--- src/rtl/iob_mux_arb_pkg.sv ---
// iob_mux_arb shared definitions: parameter defaults and lock FSM states.
// Feature macro IOB_MUX_ARB_LAST_LOCK_EN selects frame locking on last.
package iob_mux_arb_pkg;

    localparam int DATA_W_DEF = 8;
    localparam int N_DEF      = 2;

    typedef enum logic {
        ST_IDLE   = 1'b0,
        ST_LOCKED = 1'b1
    } lock_st_e;

endpackage

--- src/rtl/iob_rr_grant.sv ---
// Round-robin grant: rotate requests so ptr is at bit 0,
// then pick the lowest set bit and map it back to a stream index.
module iob_rr_grant
    import iob_mux_arb_pkg::*;
#(
    parameter int N     = N_DEF,
    parameter int SEL_W = 1
) (
    input  logic [N-1:0]     req_i,
    input  logic [SEL_W-1:0] ptr_i,
    output logic [SEL_W-1:0] gnt_id_o,
    output logic             gnt_vld_o
);

    logic [2*N-1:0] req2;
    logic [N-1:0]   rot;
    int             idx;

    // rotate-then-priority-encode; the reverse loop lets the lowest bit win
    always_comb begin
        gnt_id_o  = '0;
        gnt_vld_o = 1'b0;
        idx       = 0;
        req2      = {req_i, req_i};
        rot       = N'(req2 >> ptr_i);
        for (int i = N - 1; i >= 0; i--) begin
            if (rot[i]) begin
                idx       = (int'(ptr_i) + i) % N;
                gnt_id_o  = SEL_W'(idx);
                gnt_vld_o = 1'b1;
            end
        end
    end

endmodule

--- src/rtl/iob_mux_arb.sv ---
// N-to-1 valid/ready stream merge with round-robin arbitration and a
// registered output. Define IOB_MUX_ARB_LAST_LOCK_EN to keep frames whole.
module iob_mux_arb
    import iob_mux_arb_pkg::*;
#(
    parameter int  DATA_W = DATA_W_DEF,
    parameter int  N      = N_DEF,
    localparam int SEL_W  = (N > 1) ? $clog2(N) : 1
) (
    input  logic              clk_i,
    input  logic              rst_n_i,
    input  logic [N*DATA_W-1:0] data_i,
    input  logic [N-1:0]      valid_i,
    input  logic [N-1:0]      last_i,
    output logic [N-1:0]      ready_o,
    output logic [DATA_W-1:0] data_o,
    output logic              valid_o,
    output logic              last_o,
    output logic [SEL_W-1:0]  sel_o,
    input  logic              ready_i
);

    logic [SEL_W-1:0]  ptr_q, ptr_d;
    logic [DATA_W-1:0] data_q, data_d;
    logic              valid_q, valid_d;
    logic              last_q, last_d;
    logic [SEL_W-1:0]  sel_q, sel_d;

    logic [SEL_W-1:0]  arb_id;
    logic              arb_vld;
    logic [SEL_W-1:0]  gnt_id;
    logic              gnt_vld;
    logic              can_load;
    logic              xfer;
    logic              ptr_adv;

    iob_rr_grant #(
        .N     (N),
        .SEL_W (SEL_W)
    ) u_grant (
        .req_i     (valid_i),
        .ptr_i     (ptr_q),
        .gnt_id_o  (arb_id),
        .gnt_vld_o (arb_vld)
    );

`ifdef IOB_MUX_ARB_LAST_LOCK_EN
    lock_st_e         st_q, st_d;
    logic [SEL_W-1:0] lock_id_q, lock_id_d;
    logic             gnt_last;

    // lock state and owner of the frame in progress
    always_ff @(posedge clk_i) begin
        if (!rst_n_i) begin
            st_q      <= ST_IDLE;
            lock_id_q <= '0;
        end else begin
            st_q      <= st_d;
            lock_id_q <= lock_id_d;
        end
    end

    // while locked only the owner may be served; a gap in it is a bubble
    always_comb begin
        gnt_id  = arb_id;
        gnt_vld = arb_vld;
        if (st_q == ST_LOCKED) begin
            gnt_id  = lock_id_q;
            gnt_vld = valid_i[lock_id_q];
        end
    end

    assign gnt_last = last_i[gnt_id];
    assign ptr_adv  = xfer && gnt_last;

    // open a lock on a non-final beat, close it on the owner's last beat
    always_comb begin
        st_d      = st_q;
        lock_id_d = lock_id_q;
        unique case (st_q)
            ST_IDLE: begin
                if (xfer && !gnt_last) begin
                    st_d      = ST_LOCKED;
                    lock_id_d = gnt_id;
                end
            end
            ST_LOCKED: begin
                if (xfer && gnt_last) begin
                    st_d = ST_IDLE;
                end
            end
            default: st_d = ST_IDLE;
        endcase
    end
`else
    assign gnt_id  = arb_id;
    assign gnt_vld = arb_vld;
    assign ptr_adv = xfer;
`endif

    assign can_load = !valid_q || ready_i;
    assign xfer     = rst_n_i && can_load && gnt_vld;

    // one-hot accept towards the granted producer
    always_comb begin
        ready_o = '0;
        if (xfer) begin
            ready_o[gnt_id] = 1'b1;
        end
    end

    // output stage: load on transfer, retire on downstream accept
    always_comb begin
        data_d  = data_q;
        last_d  = last_q;
        sel_d   = sel_q;
        valid_d = valid_q;
        if (xfer) begin
            data_d  = data_i[int'(gnt_id)*DATA_W +: DATA_W];
            last_d  = last_i[gnt_id];
            sel_d   = gnt_id;
            valid_d = 1'b1;
        end else if (valid_q && ready_i) begin
            valid_d = 1'b0;
        end
    end

    // pointer moves past the stream whose grant is released
    always_comb begin
        ptr_d = ptr_q;
        if (ptr_adv) begin
            if (gnt_id == SEL_W'(N - 1)) begin
                ptr_d = '0;
            end else begin
                ptr_d = gnt_id + 1'b1;
            end
        end
    end

    // output and pointer registers
    always_ff @(posedge clk_i) begin
        if (!rst_n_i) begin
            data_q  <= '0;
            last_q  <= 1'b0;
            sel_q   <= '0;
            valid_q <= 1'b0;
            ptr_q   <= '0;
        end else begin
            data_q  <= data_d;
            last_q  <= last_d;
            sel_q   <= sel_d;
            valid_q <= valid_d;
            ptr_q   <= ptr_d;
        end
    end

    assign data_o  = data_q;
    assign last_o  = last_q;
    assign sel_o   = sel_q;
    assign valid_o = valid_q;

endmodule

--- config.mk ---
export PLATFORM = asap7
export DESIGN_NAME = iob_mux_arb
export DESIGN_NICKNAME = d
export VERILOG_FILES = /design/src/rtl/iob_mux_arb_pkg.sv /design/src/rtl/iob_rr_grant.sv /design/src/rtl/iob_mux_arb.sv
export SDC_FILE = /design/constraint.sdc
export NUM_CORES = 1
export LEC_CHECK = 0
export BUFFER_PORTS_ARGS = -buffer_cell BUFx2_ASAP7_75t_R
export CAP_MARGIN = 20
export CELL_PAD_IN_SITES_DETAIL_PLACEMENT = 1
export CELL_PAD_IN_SITES_GLOBAL_PLACEMENT = 1
export CORE_UTILIZATION = 34
export CORNER = BC
export DETAILED_ROUTE_END_ITERATION = 10
export GPL_TIMING_DRIVEN = 0
export PLACE_DENSITY_LB_ADDON = 0.05
export SYNTH_ARGS = -nofsm -noshare
export SYNTH_HDL_FRONTEND = slang
export SYNTH_SLANG_ARGS = --single-unit
--- constraint.sdc ---
# times in ps, capacitances in fF
create_clock -name clk_i -period 150 [get_ports clk_i]
set_input_delay 30 -clock clk_i [delete_from_list [all_inputs] [get_ports clk_i]]
set_output_delay 30 -clock clk_i [all_outputs]
set_load 2 [all_outputs]
==> results.md, run 1 <==
- Status: complete, but fails checks
- Failing checks: negative setup slack
- Wire length on M2: 82 um
- Tot Pwr: 318.0 uW
- Least-Margin Pin Slew: 30.59 ps
- Post-CTS Hold Fix Bufs: 0
- GR Overflow Total: 0
- Critical path's slowest cell: DFFHQNx1
- 1st-iter DRT viols: 7
- Largest delay share family, worst path: flip-flops
- Cell Area, Synth: 9.506 um2
- PD cells: 22440 mW/mm2
- Flop2flop setup slack: 11 ps
- Die Area: 53.10 um2
- Worst-path cell chain: OA21x2 -> AND2x4 -> AND2x4 -> BUFx6f
- Vias in the first global route: 923
- Syn-to-layout area delta: 49.08%
- Net count after synthesis: 100
- Final GP Congestion: 0.4784
- Num CTS Buffers: 3
- Crit path DAT: 137 ps
- Storage element area: 3.499 um2
- Hold-critical path depth: 3
- R2R Path Start: valid_o
- H-Tree Depth: 1
- N_diodes: 0
- Worst Setup End Kind: output pin
- Max incr delay on CP: 41 ps
- Die span in y: 7.287 um
- Pleak: 8.799 nW
- Synth area leaders: DFFHQNx1 (37%), OA21x2 (13%), AO21x2 (9.7%)
- Top-area cell type share of the netlist area: 36.81%
- Row count: 19
- Clock buffer depth: 2
- Nets: 147
- Commonest non-fill, non-tap cells in the layout: BUFx2 (36), OA21x2 (12), DFFHQNx1 (12)
- RSZ-0062 raised after global routing: yes
- Reg clk slew, reported paths: 16 ps
- Seq/Total Area, Yosys: 36.81%
- Inst Count DP: 150
- Port Buf Inserts: 35
- Area after DPL: 13.17 um2
- Synthesized area per cell: 0.1235 um2
- Logic pwr share: 35.2%
- Type of the worst min-delay path: in -> reg
- Largest area contributor in the netlist: DFFHQNx1
- Clk pwr share: 21.0%
- # IOs: 36
- Peak VDD IR: 8.248 mV
- First-pass GRT wire length: 370 um
- CTS root buffer: BUFx2
- Crit path kind: reg -> out
- Startpoint Class: flop
- FF-to-FF End: data_o[2]
- CP Max Fanout: 3
- Worst Path Buf+Inv: 1
- GRT Total Usage: 5.685%
- Share of layout cells above drive strength 1: 64.75%
- Setup TNS: -33.15 ps
- Period Utilization, post-route: 111.3%
- Die X: 7.287 um
- Antenna Nets Post-Route: 0
- Largest net degree at the start of global routing: 11
- Most common cell after layout, fill and taps aside: BUFx2
- Core area: 26.87 um2
- DP Wirelength: 173 um
- Most frequent cell on the critical path: AND2x4
- Cell count after synthesis: 77
- Total number of vias: 831
- Routed wl M4: 19 um
- Worst setup margin: -16.94 ps
- Distinct cells, synth: 16
- DR DRC count: 0
- Final setup violation count: 2
- DR vias/cell: 5.194
- Skew-Pair Late Insertion Delay: 29 ps
- P_sw: 91.34 uW
- F_max: 5990 MHz
- Cell area after layout: 14.17 um2
- MaxCap Viol Count: 0
- Pre-CTS WS: 0.2346 ps
- Wire per inst: 1.413 um
- Final Util: 52.74%
- Hold Crit Start: ready_i
- Drt first pass iters: 2
- Internal power: 226.6 uW
- Switching share of power: 28.72%
- Layout Cells excl Fill: 160
- Hold Vio Cnt, Final: 0
- Max transition margin: 90.44%
- Final Max Slew Viols: 0
- Seq pwr share: 43.8%
- Area of the multi-input gates: 5.118 um2
- DRT Wirelength: 226 um
- YS warnings: 1
- Synthesis-stage register bit count: 12
- FILL cells: 225
- CTS sink count: 12
- Worst EP required: 120 ps
- CTS tree: built
- Reg2reg path depth: 5
- Max Clock Skew: 0.9343 ps
- Hold slack: 19.96 ps
- Worst Hold Endpoint: valid_o
- Final worst path period need: 166.9 ps
- WL M3: 108 um
- Initial Utilization: 35.38%
## sequential cells by signal (all words and copies together), names as in the netlist
signal and cells:
valid_o 1, ptr_q 1, sel_o 1, data_o 8, last_o 1
## worst max path at each step
stage | to | cells after the start | from
after floorplan | data_o[0] | 5 | valid_o
after detailed placement | ready_o[1] | 4 | valid_o
final | ready_o[1] | 4 | valid_o
after CTS | ready_o[0] | 5 | valid_o
after global placement | ready_o[1] | 4 | valid_o
after global routing | ready_o[1] | 4 | valid_o
## worst reg2reg max path, stage delays in order (launching register included)
cell and delay [ps]:
DFFHQNx1 40, OA21x2 23, NAND2x2 15, BUFx3 22, AND3x1 20, AO21x2 12
## layout make-up
| cell class | instances | area share, % |
|---|---|---|
| inverters | 13 | 4.218 |
| flip-flops and latches | 12 | 24.69 |
| clock buffers | 3 | 1.543 |
| plain buffers | 2 | 1.543 |
| well taps | 38 | 7.819 |
| multi-input cells | 49 | 36.11 |
| repair buffers | 43 | 24.07 |
## logic make-up (layout without fill, tap and decap cells)
family          count (synthesis)  after routing  synth area share [%]
simple gates                   18             18                 20.55
flops                          12             12                 36.81
compound gates                 31             31                 32.67
buf+inv                        16             61                 9.969
## cell usage after synthesis
cell and instances:
NOR2x2 1, AO21x1 9, DFFHQNx1 12, AND3x1 9, INVx2 1, NOR2x1 2
AND2x2 1, NAND2x2 1, AOI211x1 1, OR2x6 1, AND2x4 3, AO21x2 9
BUFx6f 2, INVx1 12, OA21x2 12, BUFx2 1
## timing repair
action                                  4_1_cts  5_1_grt
setup buffers                                 5        3
endpoints found under the setup margin        2        9
gates resized for setup                       4        5
pin swaps                                     3        3
## power by group through the flow
stage,Clock (mW),Sequential (mW),Combinational (mW)
final,0.0667,0.139,0.112
after global routing,0.0709,0.140,0.117
after CTS,0.0671,0.139,0.110
after detailed placement,0,0.144,0.103
after global placement,0,0.143,0.102
after floorplan,0,0.143,0.0704
## per-layer routing
layer  vias up  share of wire [%]  global-route usage [%]
M1         346                  -                       -
M6           0                  0                       0
M7           -                  0                       0
M3          46                 48                   11.59
M5           0                6.6                   3.239
M4          22                8.4                   2.924
M2         417                 36                   10.22
(Power assumes the default switching activity.)
==> run 2, diff against run 1 <==
--- a/config.mk
+++ b/config.mk
@@ -5,11 +5,12 @@
 export SDC_FILE = /design/constraint.sdc
 export NUM_CORES = 1
 export LEC_CHECK = 0
+export ABC_AREA = 1
 export BUFFER_PORTS_ARGS = -buffer_cell BUFx2_ASAP7_75t_R
 export CAP_MARGIN = 20
 export CELL_PAD_IN_SITES_DETAIL_PLACEMENT = 1
 export CELL_PAD_IN_SITES_GLOBAL_PLACEMENT = 1
-export CORE_UTILIZATION = 34
+export CORE_UTILIZATION = 37
 export CORNER = BC
 export DETAILED_ROUTE_END_ITERATION = 10
 export GPL_TIMING_DRIVEN = 0
==> run 2 against run 1 <==
Effect of this change:
- the flow still finishes with violations (negative setup slack)
- total power rose by 9.3%
- setup slack got worse by 7.1 ps
- register-to-register slack got worse by 7 ps
- first-iteration DRC count fell by 71%
- clock power barely moved
- critical endpoint unchanged
- largest power group unchanged
==> results.md, run 2 <==
- Initial Utilization: 39.65% (+4.3 points)
- Post-synth ARST share: 0% (unchanged)
- Prevailing post-synth register cell: DFFHQNx1
- Net count after synthesis: 143 (+43%)
- Tot Pwr: 347.7 uW (+9.3%)
- H-Tree Depth: 1 (unchanged)
- MaxCap Viol Count: 0 (unchanged)
- Crit path DAT: 144 ps (+7 ps)
- WL M3: 137 um (+27%)
- First-pass GRT wire length: 479 um (+29%)
- Least-Margin Pin Slew: 46.40 ps (+15.82 ps)
- Inst Count DP: 196 (+31%)
- R2R Path Start: valid_o
- CTS sink count: 12 (unchanged)
- DR vias/cell: 4.976 (-4.2%)
- Die X: 8.007 um (+9.9%)
- GR Overflow Total: 0 (unchanged)
- Vias in the first global route: 1169 (+27%)
- Worst Hold Endpoint: valid_o
- Layout Cells excl Fill: 210 (+31%)
- Reg clk slew, reported paths: 16 ps (about the same)
- Total number of vias: 1045 (+26%)
- Seq/Total Area, Yosys: 26.20% (-11 points)
- N_diodes: 0 (unchanged)
- Max Clock Skew: 1.634 ps (+0.6992 ps)
- Syn-to-layout area delta: 38.21%
- Routed wl M4: 15 um (-21%)
- Largest register FFs: 8 (unchanged)
- Hold Vio Cnt, Final: 0 (unchanged)
- Most common cell after layout, fill and taps aside: BUFx2
- Flop2flop setup slack: 3 ps (-7 ps)
- # IOs: 36 (unchanged)
- F_max: 5745 MHz (-4.1%)
- Final setup violation count: 2 (unchanged)
- Hold slack: 12.75 ps (-7.205 ps)
- Die span in y: 8.007 um (+9.9%)
- Commonest non-fill, non-tap cells in the layout: BUFx2 (37), INVx1 (30), NAND2x1 (16)
- Port Buf Inserts: 34 (-2.9%)
- Type of the worst min-delay path: in -> reg
- RSZ-0062 raised after global routing: yes
- Commonest cells post-synth: INVx1 (31), NAND2x1 (17), AOI21x1 (14), NOR2x1 (14), DFFHQNx1 (12)
- Max transition margin: 85.50% (-4.9 points)
- Most frequent cell after synthesis: INVx1
- CP Max Fanout: 2 (-1)
- Largest area contributor in the netlist: DFFHQNx1
- Core area: 33.68 um2 (+25%)
- Cell count after synthesis: 120 (+56%)
- Hold Crit Start: rst_n_i
- Setup TNS: -43.44 ps (-10.28 ps)
- CTS tree: built
- Synth area leaders: DFFHQNx1 (26%), AOI21x1 (12%), NAND2x1 (11%)
- Status: complete, but fails checks
- Die Area: 64.11 um2 (+21%)
- Post-CTS Hold Fix Bufs: 0 (unchanged)
- DRT Wirelength: 287 um (+27%)
- YS warnings: 1 (unchanged)
- PD cells: 18830 mW/mm2 (-16%)
- Top-area cell type share of the netlist area: 26.20% (-11 points)
- Worst setup margin: -24.05 ps (-7.112 ps)
- Wire per inst: 1.367 um (-3.2%)
- Pre-CTS WS: -19.80 ps (-20.03 ps)
- Cell Area, Synth: 13.36 um2 (+40%)
- 1st-iter DRT viols: 2 (-5)
- Worst EP required: 120 ps (about the same)
- Share of layout cells above drive strength 1: 39.29% (-25 points)
- DR DRC count: 0 (unchanged)
- FF-to-FF End: data_o[2]
- GRT Total Usage: 5.797% (+0.11 points)
- CTS root buffer: BUFx2
- Failing checks: negative setup slack
- Synthesis-stage register bit count: 12 (unchanged)
- Reg2reg path depth: 6 (+1)
- Hold-critical path depth: 2 (-1)
- Distinct cells, synth: 15 (-1)
- Startpoint Class: flop
- Skew-Pair Late Insertion Delay: 30 ps (about the same)
- Clock buffer depth: 2 (unchanged)
- DP Wirelength: 225.4 um (+30%)
- Final Max Slew Viols: 0 (unchanged)
- Row count: 21 (+2)
- Wire length on M2: 114 um (+39%)
- Largest net degree at the start of global routing: 11 (unchanged)
- Crit path kind: reg -> out
- Final GP Congestion: 0.4942 (+3.3%)
- Period Utilization, post-route: 116.0% (+4.7 points)
- Final worst path period need: 174.0 ps (+7.112 ps)
- Pleak: 10.09 nW (+15%)
- Peak VDD IR: 4.320 mV (-48%)
- Antenna Nets Post-Route: 0 (unchanged)
- Nets: 193 (+31%)
- Worst Setup End Kind: output pin
- Num CTS Buffers: 3 (unchanged)
- Synthesized area per cell: 0.1113 um2 (-9.9%)
- Drt first pass iters: 4 (+2)
run 2: cell count changes after synthesis, moves of 6 or more:
cell      previous run  this run
AOI211x1             1         7
NAND2x1              0        17
AO21x2               9         0
NOR2x1               2        14
AO21x1               9         0
AND3x1               9         0
AOI21x1              0        14
OA21x2              12         1
INVx1               12        31
OAI21x1              0        10
run 2: area by class of cell:
| cell class | instances | area [um2] |
|---|---|---|
| well taps | 42 | 1.225 |
| inverters | 35 | 1.633 |
| plain buffers | 4 | 0.5540 |
| multi-input cells | 69 | 7.829 |
| repair buffers | 45 | 3.499 |
| flip-flops and latches | 12 | 3.499 |
| clock buffers | 3 | 0.2187 |
| fillers | 283 | 15.22 |
run 2: logic make-up (layout without fill, tap and decap cells):
| family | Yosys count | count (layout) | synth area share (%) |
|---|---|---|---|
| flops | 12 | 12 | 26.20 |
| simple gates | 36 | 37 | 25.76 |
| buf+inv | 40 | 87 | 17.14 |
| compound gates | 32 | 32 | 30.90 |
run 2: worst max-delay path, cell delays in order (launching register included):
cell and delay (ps):
DFFHQNx1 45, NOR2x2 13, NOR2x2 14, BUFx12f 16
NAND2x2 8, INVx2 5, BUFx3 13
run 2: power breakdown:
group	switching [mW]	total, mW	internal (mW)
registers	0.00906	0.146	0.137
logic	0.0759	0.136	0.0598
clock network	0.0393	0.0664	0.0271
run 2: how the worst max path moves through the flow:
stage	from	end	slack, ps	cells after the start
floorplan	ptr_q	ready_o[0]	1	6
CTS	valid_o	ready_o[1]	-27	6
global route	valid_o	ready_o[1]	-29	6
global placement	valid_i[1]	ready_o[0]	-20	7
detailed placement	valid_i[1]	ready_o[0]	-20	7
finish	valid_o	ready_o[1]	-24	6
run 2: metal layers:
layer	global-route usage (%)	vias up	part of all wire [%]
M1	-	456	-
M2	11.12	521	40
M3	11.89	46	48
M4	2.137	22	5.2
M5	3.226	0	7.0
M6	0	0	0
M7	0	-	0
run 2: what timing repair did:
item	4_1_cts	5_1_grt
gates resized for setup	4	4
pin swaps	3	4
gates cloned	0	1
endpoints found under the setup margin	2	5
setup buffers	7	4
run 2: metrics by stage:
step	util, %	cell area (um2)
3_5_place_dp	50.82	17.12
2_1_floorplan	-	13.41
3_3_place_gp	50.82	17.12
5_1_grt	54.81	18.46
4_1_cts	53.59	18.05
6_report	54.81	18.46
==> run 3, diff against run 2 <==
--- a/config.mk
+++ b/config.mk
@@ -15,6 +15,7 @@
 export DETAILED_ROUTE_END_ITERATION = 10
 export GPL_TIMING_DRIVEN = 0
 export PLACE_DENSITY_LB_ADDON = 0.05
+export RECOVER_POWER = 50
 export SYNTH_ARGS = -nofsm -noshare
 export SYNTH_HDL_FRONTEND = slang
 export SYNTH_SLANG_ARGS = --single-unit
==> run 3 against run 2 <==
Effect of this change:
- the run still ends with negative setup slack unresolved
- total power shrank 0.13%
- final area down 0.24%
- routed wire length unchanged
- largest cell class unchanged
==> results.md, run 3 (same netlist as run 2, synthesis figures left out) <==
- # IOs: 36 (unchanged)
- DRT Wirelength: 287 um (unchanged)
- Type of the worst min-delay path: in -> reg
- Max transition margin: 85.50% (unchanged)
- CTS sink count: 12 (unchanged)
- CTS tree: built
- Startpoint Class: flop
- Max incr delay on CP: 45 ps (about the same)
- Wire per inst: 1.367 um (unchanged)
- Total number of vias: 1045 (unchanged)
- GRT Total Usage: 5.797% (unchanged)
- H-Tree Depth: 1 (unchanged)
- Syn-to-layout area delta: 37.88%
- Peak VDD IR: 4.317 mV (about the same)
- CP Max Fanout: 2 (unchanged)
- Nets: 193 (unchanged)
- Worst Setup End Kind: output pin
- Failing checks: negative setup slack
- Initial Utilization: 39.65% (unchanged)
- Die X: 8.007 um (unchanged)
- Final Util: 54.68% (-0.13 points)
- Row count: 21 (unchanged)
- Hold Vio Cnt, Final: 0 (unchanged)
- Die span in y: 8.007 um (unchanged)
- Worst Path Buf+Inv: 3 (unchanged)
- F_max: 5745 MHz (unchanged)
- Num CTS Buffers: 3 (unchanged)
- Hold slack: 12.75 ps (unchanged)
- Pre-CTS WS: -19.80 ps (unchanged)
- Wire length on M2: 114 um (unchanged)
- Critical path's slowest cell: DFFHQNx1
- Port Buf Inserts: 34 (unchanged)
- Core area: 33.68 um2 (unchanged)
- Worst setup margin: -24.05 ps (unchanged)
- Share of layout cells above drive strength 1: 39.29% (unchanged)
- Final setup violation count: 3 (+1)
- Crit path DAT: 144 ps (about the same)
- N_diodes: 0 (unchanged)
- DR DRC count: 0 (unchanged)
- Final Max Slew Viols: 0 (unchanged)
- Tot Pwr: 347.2 uW (-0.13%)
- WL M3: 137 um (unchanged)
- Inst Count DP: 196 (unchanged)
- Least-Margin Pin Slew: 46.40 ps (unchanged)
- Final GP Congestion: 0.4942 (unchanged)
- Routed wl M4: 15 um (unchanged)
- 1st-iter DRT viols: 2 (unchanged)
- Commonest non-fill, non-tap cells in the layout: BUFx2 (38), INVx1 (30), NAND2x1 (16)
- Period Utilization, post-route: 116.0% (unchanged)
- Reg clk slew, reported paths: 16 ps (about the same)
- PD cells: 18860 mW/mm2 (+0.11%)
- MaxCap Viol Count: 0 (unchanged)
- DP Wirelength: 225.4 um (unchanged)
- Layout Cells excl Fill: 210 (unchanged)
- Clock buffer depth: 2 (unchanged)
- Status: complete, but fails checks
- Most common cell after layout, fill and taps aside: BUFx2
- Final worst path period need: 174.0 ps (unchanged)
- Largest register FFs: 8 (unchanged)
- First-pass GRT wire length: 479 um (unchanged)
- Drt first pass iters: 4 (unchanged)
- RSZ-0062 raised after global routing: yes
- Largest delay share family, worst path: flip-flops
- Antenna Nets Post-Route: 0 (unchanged)
- Pleak: 10.03 nW (-0.56%)
- CTS root buffer: BUFx2
- Die Area: 64.11 um2 (unchanged)
- GR Overflow Total: 0 (unchanged)
- DR vias/cell: 4.976 (unchanged)
- Vias in the first global route: 1169 (unchanged)
- Crit path kind: reg -> out
- Skew-Pair Late Insertion Delay: 30 ps (about the same)
- Worst EP required: 120 ps (about the same)
- Max Clock Skew: 1.634 ps (unchanged)
- Most frequent cell on the critical path: NOR2x2
- Worst-path cell chain: NOR2x2 -> NOR2x2 -> BUFx12f -> NAND2x2 -> INVx2 -> BUFx3
- Largest net degree at the start of global routing: 11 (unchanged)
[run 3: changes by cell type in the layout (fill, tap and decap cells not counted)]
cell	delta
BUFx4f	-1
BUFx2	+1
[run 3: timing repair]
action | in CTS | in global routing
setup buffers | 7 | 4
gates cloned | 0 | 1
endpoints found under the setup margin | 2 | 5
gates resized for setup | 4 | 4
hold buffers | 0 | 0
pin swaps | 3 | 4
[run 3: area by class of cell]
| cell class | instances | area, um2 |
|---|---|---|
| timing repair buffer | 45 | 3.455 |
| clock buffer | 3 | 0.2187 |
| tap | 42 | 1.225 |
| buffer | 4 | 0.5540 |
| fill | 283 | 15.27 |
| inverter | 35 | 1.633 |
| multi-input combinational | 69 | 7.829 |
| sequential | 12 | 3.499 |
[run 3: where the power goes]
part / internal, mW / total (mW) / switching [mW]
registers: 0.137 / 0.146 / 0.00906
clock network: 0.0271 / 0.0664 / 0.0393
logic: 0.0595 / 0.135 / 0.0758
[run 3: stage by stage]
| stage | TNS [ps] | area (um2) |
|---|---|---|
| 2_1_floorplan | 0 | 13.41 |
| 3_3_place_gp | -33.31 | 17.12 |
| 3_5_place_dp | -34.25 | 17.12 |
| 4_1_cts | -51.73 | 18.05 |
| 5_1_grt | -75.67 | 18.41 |
| 6_report | -44.87 | 18.41 |
[run 3: final timing paths]
path              startpoint         end  slack, ps  depth (start not counted)
hold / removal       rst_n_i     valid_o         13                          2
hold reg to reg        sel_o       sel_o         44                          3
setup reg to reg     valid_o   data_o[2]         -1                          7
setup / recovery     valid_o  ready_o[1]        -24                          6
[run 3: metal layers]
| layer | part of all wire (%) | vias up | global-route usage (%) |
|---|---|---|---|
| M6 | 0 | 0 | 0 |
| M2 | 40 | 521 | 11.12 |
| M3 | 48 | 46 | 11.89 |
| M4 | 5.2 | 22 | 2.137 |
| M1 | - | 456 | - |
| M7 | 0 | - | 0 |
| M5 | 7.0 | 0 | 3.226 |
[run 3: worst reg2reg max path, delay by kind of cell (launching register included)]
kind	cells	stage delay, ps
DFF	1	45
buffers and inverters	3	43
and+or+nand+nor	3	44
AOI/OAI and AO/OA	1	10
